**src/rtl/bus_bridge.sv**
```systemverilog
// bus_bridge: responder end of the single-cycle CPU data bus.
// Routes each Bus_* access either to the data DRAM or to the on-chip
// peripheral registers (digital-tube data, timer, LEDs, switches, buttons).
// Reads are combinational. Writes commit on the rising edge of cpu_clk.
//
// Ports:
//   cpu_clk     system clock
//   cpu_rst     asynchronous active-low reset
//   Bus_addr    byte address from the CPU
//   Bus_wen     write strobe (one word per cycle)
//   Bus_wdata   write data
//   Bus_rdata   combinational read data for Bus_addr
//   dram_addr   DRAM word address (Bus_addr[15:2])
//   dram_wen    DRAM write enable, suppressed for peripheral accesses
//   dram_wdata  DRAM write data (Bus_wdata)
//   dram_rdata  DRAM combinational read data
//   sw, btn     raw asynchronous board switches / buttons
//   led         LED register
//   seg_data    digital-tube display word
module bus_bridge #(
    parameter logic [31:0] TIMER_DIV_RST = 32'd0
) (
    input  logic        cpu_clk,
    input  logic        cpu_rst,
    input  logic [31:0] Bus_addr,
    input  logic        Bus_wen,
    input  logic [31:0] Bus_wdata,
    output logic [31:0] Bus_rdata,
    output logic [13:0] dram_addr,
    output logic        dram_wen,
    output logic [31:0] dram_wdata,
    input  logic [31:0] dram_rdata,
    input  logic [23:0] sw,
    input  logic [4:0]  btn,
    output logic [23:0] led,
    output logic [31:0] seg_data
);

    localparam logic [11:0] OFF_SEG  = 12'h000;
    localparam logic [11:0] OFF_TCNT = 12'h020;
    localparam logic [11:0] OFF_TDIV = 12'h024;
    localparam logic [11:0] OFF_LED  = 12'h060;
    localparam logic [11:0] OFF_SW   = 12'h070;
    localparam logic [11:0] OFF_BTN  = 12'h078;

    logic        periph_hit;
    logic [11:0] off;
    logic        wr_seg, wr_tcnt, wr_tdiv, wr_led;

    logic [31:0] tcnt;
    logic [31:0] tdiv;
    logic [31:0] pre;
    logic [31:0] tdiv_eff;
    logic        tick;

    logic [23:0] sw_meta, sw_sync;
    logic [4:0]  btn_meta, btn_sync;

    logic [31:0] periph_rdata;

    assign periph_hit = (Bus_addr[31:12] == 20'hFFFFF);
    assign off        = Bus_addr[11:0];

    assign dram_addr  = Bus_addr[15:2];
    assign dram_wen   = Bus_wen & ~periph_hit;
    assign dram_wdata = Bus_wdata;

    assign wr_seg  = Bus_wen & periph_hit & (off == OFF_SEG);
    assign wr_tcnt = Bus_wen & periph_hit & (off == OFF_TCNT);
    assign wr_tdiv = Bus_wen & periph_hit & (off == OFF_TDIV);
    assign wr_led  = Bus_wen & periph_hit & (off == OFF_LED);

    // A divisor of zero is treated as one so the timer never stalls.
    assign tdiv_eff = (tdiv == '0) ? 32'd1 : tdiv;
    assign tick     = (pre == tdiv_eff - 32'd1);

    always_ff @(posedge cpu_clk or negedge cpu_rst) begin
        if (!cpu_rst) begin
            seg_data <= '0;
            led      <= '0;
        end else begin
            if (wr_seg) seg_data <= Bus_wdata;
            if (wr_led) led      <= Bus_wdata[23:0];
        end
    end

    // Timer. A TCNT write overrides a coincident tick; a TDIV write restarts
    // the prescaler but a tick decided by the old divisor still counts.
    always_ff @(posedge cpu_clk or negedge cpu_rst) begin
        if (!cpu_rst) begin
            pre  <= '0;
            tcnt <= '0;
            tdiv <= TIMER_DIV_RST;
        end else begin
            if (wr_tdiv) begin
                tdiv <= Bus_wdata;
                pre  <= '0;
            end else if (tick) begin
                pre  <= '0;
            end else begin
                pre  <= pre + 32'd1;
            end

            if (wr_tcnt)   tcnt <= Bus_wdata;
            else if (tick) tcnt <= tcnt + 32'd1;
        end
    end

    // Two-flop synchronizers for the asynchronous board inputs.
    always_ff @(posedge cpu_clk or negedge cpu_rst) begin
        if (!cpu_rst) begin
            sw_meta  <= '0;
            sw_sync  <= '0;
            btn_meta <= '0;
            btn_sync <= '0;
        end else begin
            sw_meta  <= sw;
            sw_sync  <= sw_meta;
            btn_meta <= btn;
            btn_sync <= btn_meta;
        end
    end

    always_comb begin
        periph_rdata = '0;
        unique case (off)
            OFF_SEG:  periph_rdata = seg_data;
            OFF_TCNT: periph_rdata = tcnt;
            OFF_TDIV: periph_rdata = tdiv;
            OFF_LED:  periph_rdata = {8'h00, led};
            OFF_SW:   periph_rdata = {8'h00, sw_sync};
            OFF_BTN:  periph_rdata = {27'h0, btn_sync};
            default:  periph_rdata = '0;
        endcase
    end

    assign Bus_rdata = periph_hit ? periph_rdata : dram_rdata;

endmodule

```
**config.mk**
```make
export PLATFORM = asap7
export DESIGN_NAME = bus_bridge
export DESIGN_NICKNAME = d
export VERILOG_FILES = /design/src/rtl/bus_bridge.sv
export SDC_FILE = /design/constraint.sdc
export NUM_CORES = 1
export LEC_CHECK = 0
export BUFFER_PORTS_ARGS = -buffer_cell BUFx2_ASAP7_75t_R
export CELL_PAD_IN_SITES_DETAIL_PLACEMENT = 0
export CELL_PAD_IN_SITES_GLOBAL_PLACEMENT = 1
export CORE_MARGIN = 2.5
export CORE_UTILIZATION = 41
export CORNER = BC
export CTS_CLUSTER_DIAMETER = 5
export DETAILED_ROUTE_END_ITERATION = 10
export MAX_ROUTING_LAYER = M5
export PLACE_DENSITY = 0.77
export RECOVER_POWER = 50
export SLEW_MARGIN = 20
export SYNTH_ARGS = -nofsm -noshare
export SYNTH_HDL_FRONTEND = slang
export SYNTH_SLANG_ARGS = --single-unit
```
**constraint.sdc**
```tcl
# times in ps, capacitances in fF
create_clock -name cpu_clk -period 360 [get_ports cpu_clk]
set_clock_uncertainty 10 [all_clocks]
set_input_delay 36 -clock cpu_clk [delete_from_list [all_inputs] [get_ports cpu_clk]]
set_output_delay 36 -clock cpu_clk [all_outputs]
set_load 10 [all_outputs]
```
==> results_dict.tcl, run 1 <==
set metrics [dict create \
    outcome "finished clean" \
    cts_max_level 2 \
    numCtsBuffers 36 \
    fin_util_pct 56.30 \
    worstHoldStart "Bus_wdata[27]" \
    num_vias 16765 \
    crit_end "tcnt[27]$_DFFE_PN0P_" \
    clockRootBuffer "BUFx8" \
    p_leak_nw 154.2 \
    crit_type "flop to flop" \
    cpPeakStageDelay_ps 50 \
    crit_required_ps 403 \
    arrival_ps 401 \
    io_buffers 262 \
    wl_per_cell_um 2.682 \
    fin_hold_ws_ps 3.261 \
    crit_top_cell "AND5x1" \
    post-route-period-util_pct 99.49 \
    yosysUniqueCellTypes 47 \
    worst_slew_margin_rel_pct 32.02 \
    slew_viol_final 0 \
    drive_gt1_share_pct 46.66 \
    p_per_area_nw_per_um2 9360 \
    coreArea_um2 463.0 \
    drt-m2-wl_mm 2.140 \
    cts_sinks 210 \
    start_util_pct 41.91 \
    dp_hpwl_mm 4.436 \
    fin_area_um2 260.7 \
    rows 79 \
    drc_errors 0 \
    yosysTopAreaCell "DFFASRHQNx1" \
    dieWidth_um 26.76 \
    crit_fanout 20 \
    rr_endpoint "tcnt[27]$_DFFE_PN0P_" \
    rr_worst_depth 10 \
    firstDrtPassIters 4 \
    clk_path_buf_depth 3 \
    wl_m3_mm 2.823 \
    fmax_ghz 2.792 \
    path_buf_inv 1 \
    cts_tree "done" \
    worstMarginPinSlew_ps 217.5 \
    grt_overflow 0 \
    num_antenna_cells 0 \
    synthFlopType "DFFASRHQNx1" \
    start_kind "flop" \
    path_cells "AND5x2 > AND4x1 > BUFx6f > AND5x1 > XNOR2x1 > AND2x2 > AND5x1 > AND4x2 > AO221x1 > OA21x2" \
    viasPerCell 7.286 \
    power_mw 2.440 \
    finalSetupViolCount 0 \
    peakVddDrop_v 0.005847 \
    drt-total-wl_mm 6.171 \
    worstReg2RegStart "tdiv[3]$_DFFE_PN0P_" \
    setup_slack_ps 1.822 \
    area_growth_pct 34.33 \
    slowest_stage "DFFASRHQNx1" \
    synth_seq_cells 210 \
    ys_seq_area_share_pct 41.02 \
    clk_latency_ps 72 \
    post-place-ws_ps 13.32 \
    finalHoldViolations 0 \
    path_delay_family "simple AND/OR/NAND/NOR gates" \
    dieArea_um2 715.9 \
    yosysMostFrequentCell "DFFASRHQNx1" \
    dpl.cell_count 1984 \
    io_pins 263 \
    grt_pass1_wl_mm 9.060 \
    synthArstFlopShare_pct 100.0 \
    place_area_um2 224.6 \
    highest_layer "M5" \
    syn-cell-area_um2 194.1 \
    yosysWarnings 1 \
    layout.cells.non_filler 2301 \
    gp_congestion 0.6883 \
    postRouteAntennaNets 0 \
    hold_class "input pin to flop" \
    nets 2244 \
    r2r_slack_ps 2 \
    critPathLaunch "tdiv[3]$_DFFE_PN0P_" \
    path_clk_slew_ps 9 \
    cap_violations 0 \
    grt_pass1_vias 15170 \
    fillers 2267 \
    setup_tns_ps 0 \
    dr.first_iter.drc_count 396 \
    m4WireLength_um 941 \
    grt_usage_pct 13.19 \
    endpoint_kind "flop" \
    synth_cells 1407 \
    post-synth-top-area-fraction_pct 41.02 \
    die_h_um 26.76 \
    grt_max_degree 53 \
    synth_area_leaders "DFFASRHQNx1 (41%), AO21x1 (6.5%), AND2x2 (5.6%)" \
    rsz0062_at_grt "yes" \
    postSynthAreaPerCell_um2 0.1379 \
    min_period_ps 358.2 \
    synth_common_cells "DFFASRHQNx1 (210), INVx1 (165), AO21x1 (144), AND2x2 (124), BUFx2 (116)" \
    crit_cells 10 \
]
power by group:
part / leakage (nW) / internal [mW] / switching [mW] / total, mW
sequential: 23.7 / 0.620 / 0.00381 / 0.624
combinational: 116 / 0.0975 / 0.162 / 0.259
clock: 14.1 / 0.954 / 0.603 / 1.56
total: 154 / 1.67 / 0.768 / 2.44
placed cells by master, fill, tap and decap left out, types with 6 or more instances in the layout:
cell / n
BUFx3: 71
BUFx16f: 32
AND2x2: 124
DFFASRHQNx1: 210
BUFx6f: 12
NAND3x1: 9
AO22x1: 10
OA22x2: 14
OR4x1: 25
INVx5: 6
XNOR2x2: 27
AO21x1: 144
OAI21x1: 22
OR2x2: 20
AOI21x1: 27
OA21x2: 47
AND4x1: 41
OR3x1: 40
BUFx2: 516
INVx1: 165
OA222x2: 13
NAND2x1: 60
NOR2x1: 49
CKINVDCx5p33: 6
OAI22x1: 8
AND3x1: 69
AOI211x1: 7
TIEHIx1: 210
OA211x2: 25
AO31x2: 18
AND5x1: 17
XOR2x2: 27
OR5x1: 14
layout make-up:
type	instances	area (um2)	area share [%]
Clock buffer	38	11.21	4.301
Sequential cell	210	79.61	30.54
Timing Repair Buffer	598	45.50	17.46
Multi-Input combinational cell	895	96.80	37.13
Tie cell	210	9.185	3.523
Clock inverter	27	6.561	2.517
Tap cell	158	4.607	1.767
Inverter	165	7.217	2.768
worst min path at each step:
stage / end / cells after the start
after floorplan: btn_meta[0]$_DFF_PN0_ / 0
after global placement: btn_sync[0]$_DFF_PN0_ / 1
after detailed placement: sw_sync[22]$_DFF_PN0_ / 1
after CTS: tcnt[27]$_DFFE_PN0P_ / 4
after global routing: tdiv[5]$_DFFE_PN0P_ / 4
final: tcnt[27]$_DFFE_PN0P_ / 4
what timing repair did:
| action | 4_1_cts | 5_1_grt |
|---|---|---|
| hold endpoints to repair | 223 | 0 |
| setup buffers | 0 | 3 |
| endpoints found under the setup margin | 0 | 25 |
| hold buffers | 249 | 0 |
| gates resized for setup | 0 | 2 |
logic make-up (layout without fill, tap and decap cells):
kind of cell,Yosys count,after routing,share of synthesized area [%]
and+or+nand+nor,482,482,23.57
AOI/OAI and AO/OA,356,356,21.57
buffers and inverters,301,828,9.083
DFF,210,210,41.02
xor gates and xnor gates,57,57,4.733
other,1,210,0.02254
per-layer routing:
metal | up-vias | track usage, %
M1 | 6025 | -
M2 | 9218 | 22.85
M3 | 1310 | 19.26
M4 | 212 | 4.861
M5 | 0 | 2.751
M6 | 0 | -
M7 | - | -
tightest hold or removal path: stages:
cell,delay (ps)
BUFx2,10
BUFx2,15
AO221x1,18
OA21x2,16
flip-flops by register name, summed over array words and instances (netlist names):
name and flops:
sw_sync 24, btn_sync 5, tcnt 32, pre 32, seg_data 32, tdiv 32, led 24, sw_meta 24
btn_meta 5
No activity file was read; power rests on OpenSTA's default activity.
==> run 2, diff against run 1 <==
--- a/config.mk
+++ b/config.mk
@@ -11,6 +11,7 @@
 export CORE_MARGIN = 2.5
 export CORE_UTILIZATION = 41
 export CORNER = BC
+export CTS_BUF_LIST = BUFx4_ASAP7_75t_R BUFx8_ASAP7_75t_R BUFx16f_ASAP7_75t_R
 export CTS_CLUSTER_DIAMETER = 5
 export DETAILED_ROUTE_END_ITERATION = 10
 export MAX_ROUTING_LAYER = M5
==> run 2 against run 1 <==
Critical path depth did not move. Non-clock buffer count did not move. Maximum frequency about the same. Clock power about the same. Global-route usage hardly changed. Critical path type unchanged. Largest cell class unchanged. Largest power group unchanged. Highest routed layer unchanged.
==> results_dict.tcl, run 2 (same netlist as run 1, synthesis figures left out) <==
set metrics [dict create \
    crit_type "flop to flop" \
    post-route-period-util_pct 99.59 \
    finalSetupViolCount 0 \
    cts_tree "done" \
    dieWidth_um 26.76 \
    cts_sinks 210 \
    nets 2244 \
    clk_latency_ps 72 \
    finalHoldViolations 0 \
    grt_usage_pct 13.21 \
    fmax_ghz 2.789 \
    cap_violations 0 \
    hold_path_end "tcnt[27]$_DFFE_PN0P_" \
    r2r_slack_ps 1 \
    grt_overflow 0 \
    numCtsBuffers 36 \
    peakVddDrop_v 0.005836 \
    path_buf_inv 1 \
    start_util_pct 41.91 \
    drt-total-wl_mm 6.192 \
    outcome "finished clean" \
    slew_viol_final 0 \
    worst_slew_margin_rel_pct 31.44 \
    crit_top_cell "AND4x1" \
    io_buffers 262 \
    worstReg2RegStart "tdiv[13]$_DFFE_PN0P_" \
    crit_fanout 13 \
    wl_per_cell_um 2.691 \
    rr_endpoint "tcnt[27]$_DFFE_PN0P_" \
    dr.first_iter.drc_count 343 \
    viasPerCell 7.309 \
    final_cell_mix "BUFx2 (515), DFFASRHQNx1 (210), TIEHIx1 (210)" \
    crit_cells 10 \
    fin_hold_ws_ps 3.507 \
    die_h_um 26.76 \
    firstDrtPassIters 4 \
    cts_max_level 2 \
    grt_max_degree 53 \
    drc_errors 0 \
    area_growth_pct 34.34 \
    crit_required_ps 403 \
    worstHoldStart "Bus_wdata[27]" \
    dieArea_um2 715.9 \
    path_clk_slew_ps 11 \
    arrival_ps 401 \
    grt_pass1_vias 15192 \
    path_cells "BUFx3 > AND4x1 > AND4x1 > AND4x1 > AND5x1 > OR4x1 > AND4x2 > AND4x2 > AO221x1 > OA21x2" \
    rsz0062_at_grt "yes" \
    mostFrequentLayoutCell "BUFx2" \
    p_per_area_nw_per_um2 9369 \
    slowest_stage "DFFASRHQNx1" \
    rr_worst_depth 10 \
    num_antenna_cells 0 \
    cpPeakStageDelay_ps 48 \
    clk_path_buf_depth 3 \
    layout.cells.non_filler 2301 \
    min_period_ps 358.5 \
    path_delay_family "simple AND/OR/NAND/NOR gates" \
    grt_pass1_wl_mm 9.065 \
    dp_hpwl_mm 4.436 \
    p_leak_nw 154.3 \
    clockRootBuffer "BUFx8" \
    endpoint_kind "flop" \
    worstMarginPinSlew_ps 219.4 \
    rows 79 \
    postRouteAntennaNets 0 \
    start_kind "flop" \
    coreArea_um2 463.0 \
    io_pins 263 \
    hold_class "input pin to flop" \
    dpl.cell_count 1984 \
    drive_gt1_share_pct 46.66 \
    num_vias 16819 \
    gp_congestion 0.6883 \
    hold_path_depth 4 \
]
[run 2: final cells by class]
cell class / instances / area [um2]
clock buffer: 38 / 11.24
clock inverter: 27 / 6.561
fill: 2270 / 202.3
inverter: 165 / 7.217
multi-input combinational: 895 / 96.80
sequential: 210 / 79.61
tap: 158 / 4.607
tie: 210 / 9.185
timing repair buffer: 598 / 45.50
[run 2: repair_timing]
action                                  in CTS  in global routing
hold buffers                               249                  0
endpoints found under the hold margin      223                  0
endpoints found under the setup margin       0                 25
setup buffers                                0                  3
resized for setup                            0                  2
[run 2: metrics by stage]
step / util (%) / setup WS (ps) / total power, mW / area [um2] / setup TNS [ps]
after floorplan: - / 4.126 / 0.7570 / 203.2 / 0
after global placement: 48.50 / 16.15 / 0.8362 / 224.6 / 0
after detailed placement: 48.50 / 13.32 / 0.8365 / 224.6 / 0
after CTS: 56.27 / 5.340 / 2.447 / 260.5 / 0
after global routing: 56.31 / -4.151 / 2.501 / 260.7 / -31.85
final: 56.31 / 1.464 / 2.443 / 260.7 / 0
[run 2: metal layers]
| metal | routed length, um | vias to the layer above | part of all wire [%] | GRT usage (%) |
|---|---|---|---|---|
| M1 | - | 6025 | - | - |
| M2 | 2132 | 9279 | 34 | 22.89 |
| M3 | 2838 | 1311 | 46 | 19.29 |
| M4 | 956 | 204 | 15 | 4.823 |
| M5 | 265 | 0 | 4.3 | 2.779 |
| M6 | 0 | 0 | 0 | - |
| M7 | 0 | - | 0 | - |
[run 2: how the worst max path moves through the flow]
stage	from	end
final	tdiv[13]$_DFFE_PN0P_	tcnt[27]$_DFFE_PN0P_
after global routing	tdiv[3]$_DFFE_PN0P_	pre[14]$_DFF_PN0_
after CTS	tdiv[13]$_DFFE_PN0P_	pre[6]$_DFF_PN0_
after detailed placement	tdiv[5]$_DFFE_PN0P_	tcnt[31]$_DFFE_PN0P_
after global placement	tdiv[6]$_DFFE_PN0P_	tcnt[7]$_DFFE_PN0P_
after floorplan	pre[0]$_DFF_PN0_	pre[21]$_DFF_PN0_
[run 2: worst min-delay path, delay by kind of cell]
family	cells	cell delay (ps)
compound gates	2	34
buf+inv	2	25
[run 2: power breakdown]
part | internal, mW | switching, mW | total (mW)
logic | 0.0974 | 0.162 | 0.259
registers | 0.620 | 0.00382 | 0.624
clock network | 0.956 | 0.603 | 1.56
==> run 3, diff against run 2 <==
--- a/config.mk
+++ b/config.mk
@@ -15,7 +15,7 @@
 export CTS_CLUSTER_DIAMETER = 5
 export DETAILED_ROUTE_END_ITERATION = 10
 export MAX_ROUTING_LAYER = M5
-export PLACE_DENSITY = 0.77
+export PLACE_DENSITY_LB_ADDON = 0.1
 export RECOVER_POWER = 50
 export SLEW_MARGIN = 20
 export SYNTH_ARGS = -nofsm -noshare
==> run 3 against run 2 <==
Final area down 1.2%. Sequential power about the same. First-iteration DRC count up 2.6%. Largest cell class unchanged. Routed wire length down 0.95%.
==> results_dict.tcl, run 3 (same netlist as run 1, synthesis figures left out) <==
set metrics [dict create \
    io_pins 263 \
    dieArea_um2 715.9 \
    dieWidth_um 26.76 \
    start_kind "flop" \
    drt-total-wl_mm 6.133 \
    num_vias 16621 \
    grt_overflow 0 \
    crit_cells 10 \
    firstDrtPassIters 4 \
    coreArea_um2 463.0 \
    cap_violations 0 \
    cts_sinks 210 \
    grt_pass1_vias 14858 \
    dp_hpwl_mm 4.568 \
    rsz0062_at_grt "no" \
    outcome "finished clean" \
    peakVddDrop_v 0.006732 \
    hold_path_depth 4 \
    cpPeakStageDelay_ps 49 \
    path_delay_family "simple AND/OR/NAND/NOR gates" \
    finalHoldViolations 0 \
    arrival_ps 395 \
    cts_tree "done" \
    p_per_area_nw_per_um2 9345 \
    hold_class "input pin to flop" \
    crit_required_ps 400 \
    endpoint_kind "flop" \
    grt_pass1_wl_mm 8.905 \
    postRouteAntennaNets 0 \
    post_cts.repair.setup_buffers 0 \
    rows 79 \
    dpl.cell_count 1994 \
    num_antenna_cells 0 \
    fmax_ghz 2.813 \
    slowest_stage "DFFASRHQNx1" \
    viasPerCell 7.261 \
    grt_usage_pct 13.00 \
    path_cells "AND4x2 > AND4x1 > BUFx6f > AO21x1 > XOR2x2 > AOI211x1 > AND5x1 > NAND3x1 > BUFx3 > AND3x1" \
    final_cell_mix "BUFx2 (495), DFFASRHQNx1 (210), TIEHIx1 (210)" \
    clk_latency_ps 70 \
    crit_fanout 29 \
    finalSetupViolCount 0 \
    drive_gt1_share_pct 46.41 \
    io_buffers 262 \
    start_util_pct 41.91 \
    wl_per_cell_um 2.679 \
    power_mw 2.407 \
    numCtsBuffers 37 \
    min_period_ps 355.5 \
    area_growth_pct 32.71 \
    path_buf_inv 2 \
    post-route-period-util_pct 98.76 \
    grt_max_degree 58 \
    die_h_um 26.76 \
    clockRootBuffer "BUFx8" \
    worst_slew_margin_rel_pct 47.40 \
    drc_errors 0 \
    fin_area_um2 257.6 \
    cts_max_level 2 \
    gp_congestion 0.6917 \
    fillers 2496 \
    path_clk_slew_ps 9 \
    crit_type "flop to flop" \
    p_leak_nw 153.7 \
    layout.cells.non_filler 2289 \
    nets 2231 \
    rr_worst_depth 10 \
    r2r_slack_ps 4 \
    setup_tns_ps 0 \
    slew_viol_final 0 \
    mostFrequentLayoutCell "BUFx2" \
    worstMarginPinSlew_ps 168.3 \
    place_area_um2 225.5 \
    clk_path_buf_depth 3 \
    dr.first_iter.drc_count 352 \
]
## run 3: cell type report
cell class	count	area, um2	share of cell area [%]
clock inverter	24	3.295	1.279
sequential	210	79.61	30.91
clock buffer	43	12.26	4.761
tie	210	9.185	3.566
inverter	165	7.217	2.802
timing repair buffer	584	44.57	17.31
tap	158	4.607	1.789
multi-input combinational	895	96.81	37.59
## run 3: per-layer routing
metal | wire [um] | global-route usage [%] | vias up
M1 | - | - | 6000
M2 | 2330 | 22.89 | 9338
M3 | 2729 | 18.74 | 1086
M4 | 761 | 4.471 | 197
M5 | 311 | 2.951 | 0
M6 | 0 | - | 0
M7 | 0 | - | -
## run 3: per-stage QoR
stage	hold slack (ps)	utilization (%)	worst slack, ps
global route	0.2807	55.62	0.03353
floorplan	9.097	-	4.126
CTS	0.1315	55.53	7.584
detailed placement	21.06	48.71	14.20
global placement	20.92	48.71	18.82
finish	3.642	55.62	4.480
## run 3: timing repair
action	in CTS	in global routing
hold buffers	220	8
gates resized for setup	0	1
endpoints found under the hold margin	193	8
endpoints found under the setup margin	0	5
## run 3: final timing paths
check                                startpoint                 endpoint
max                        tdiv[19]$_DFFE_PN0P_         pre[1]$_DFF_PN0_
min in group asynchronous               cpu_rst         pre[1]$_DFF_PN0_
max in group asynchronous               cpu_rst  seg_data[4]$_DFFE_PN0P_
max reg2reg                tdiv[19]$_DFFE_PN0P_         pre[1]$_DFF_PN0_
min                                Bus_wdata[7]       led[7]$_DFFE_PN0P_
min reg2reg                sw_meta[3]$_DFF_PN0_     sw_sync[3]$_DFF_PN0_
## run 3: worst min-delay path, stage by stage
cell and delay, ps:
BUFx2 10, BUFx2 13, BUFx2 16, OA21x2 17
## run 3: where the power goes
part           total, mW  switching, mW  internal (mW)
registers          0.625        0.00377          0.621
logic              0.253          0.158         0.0949
clock network       1.53          0.533          0.995
total               2.41          0.695           1.71
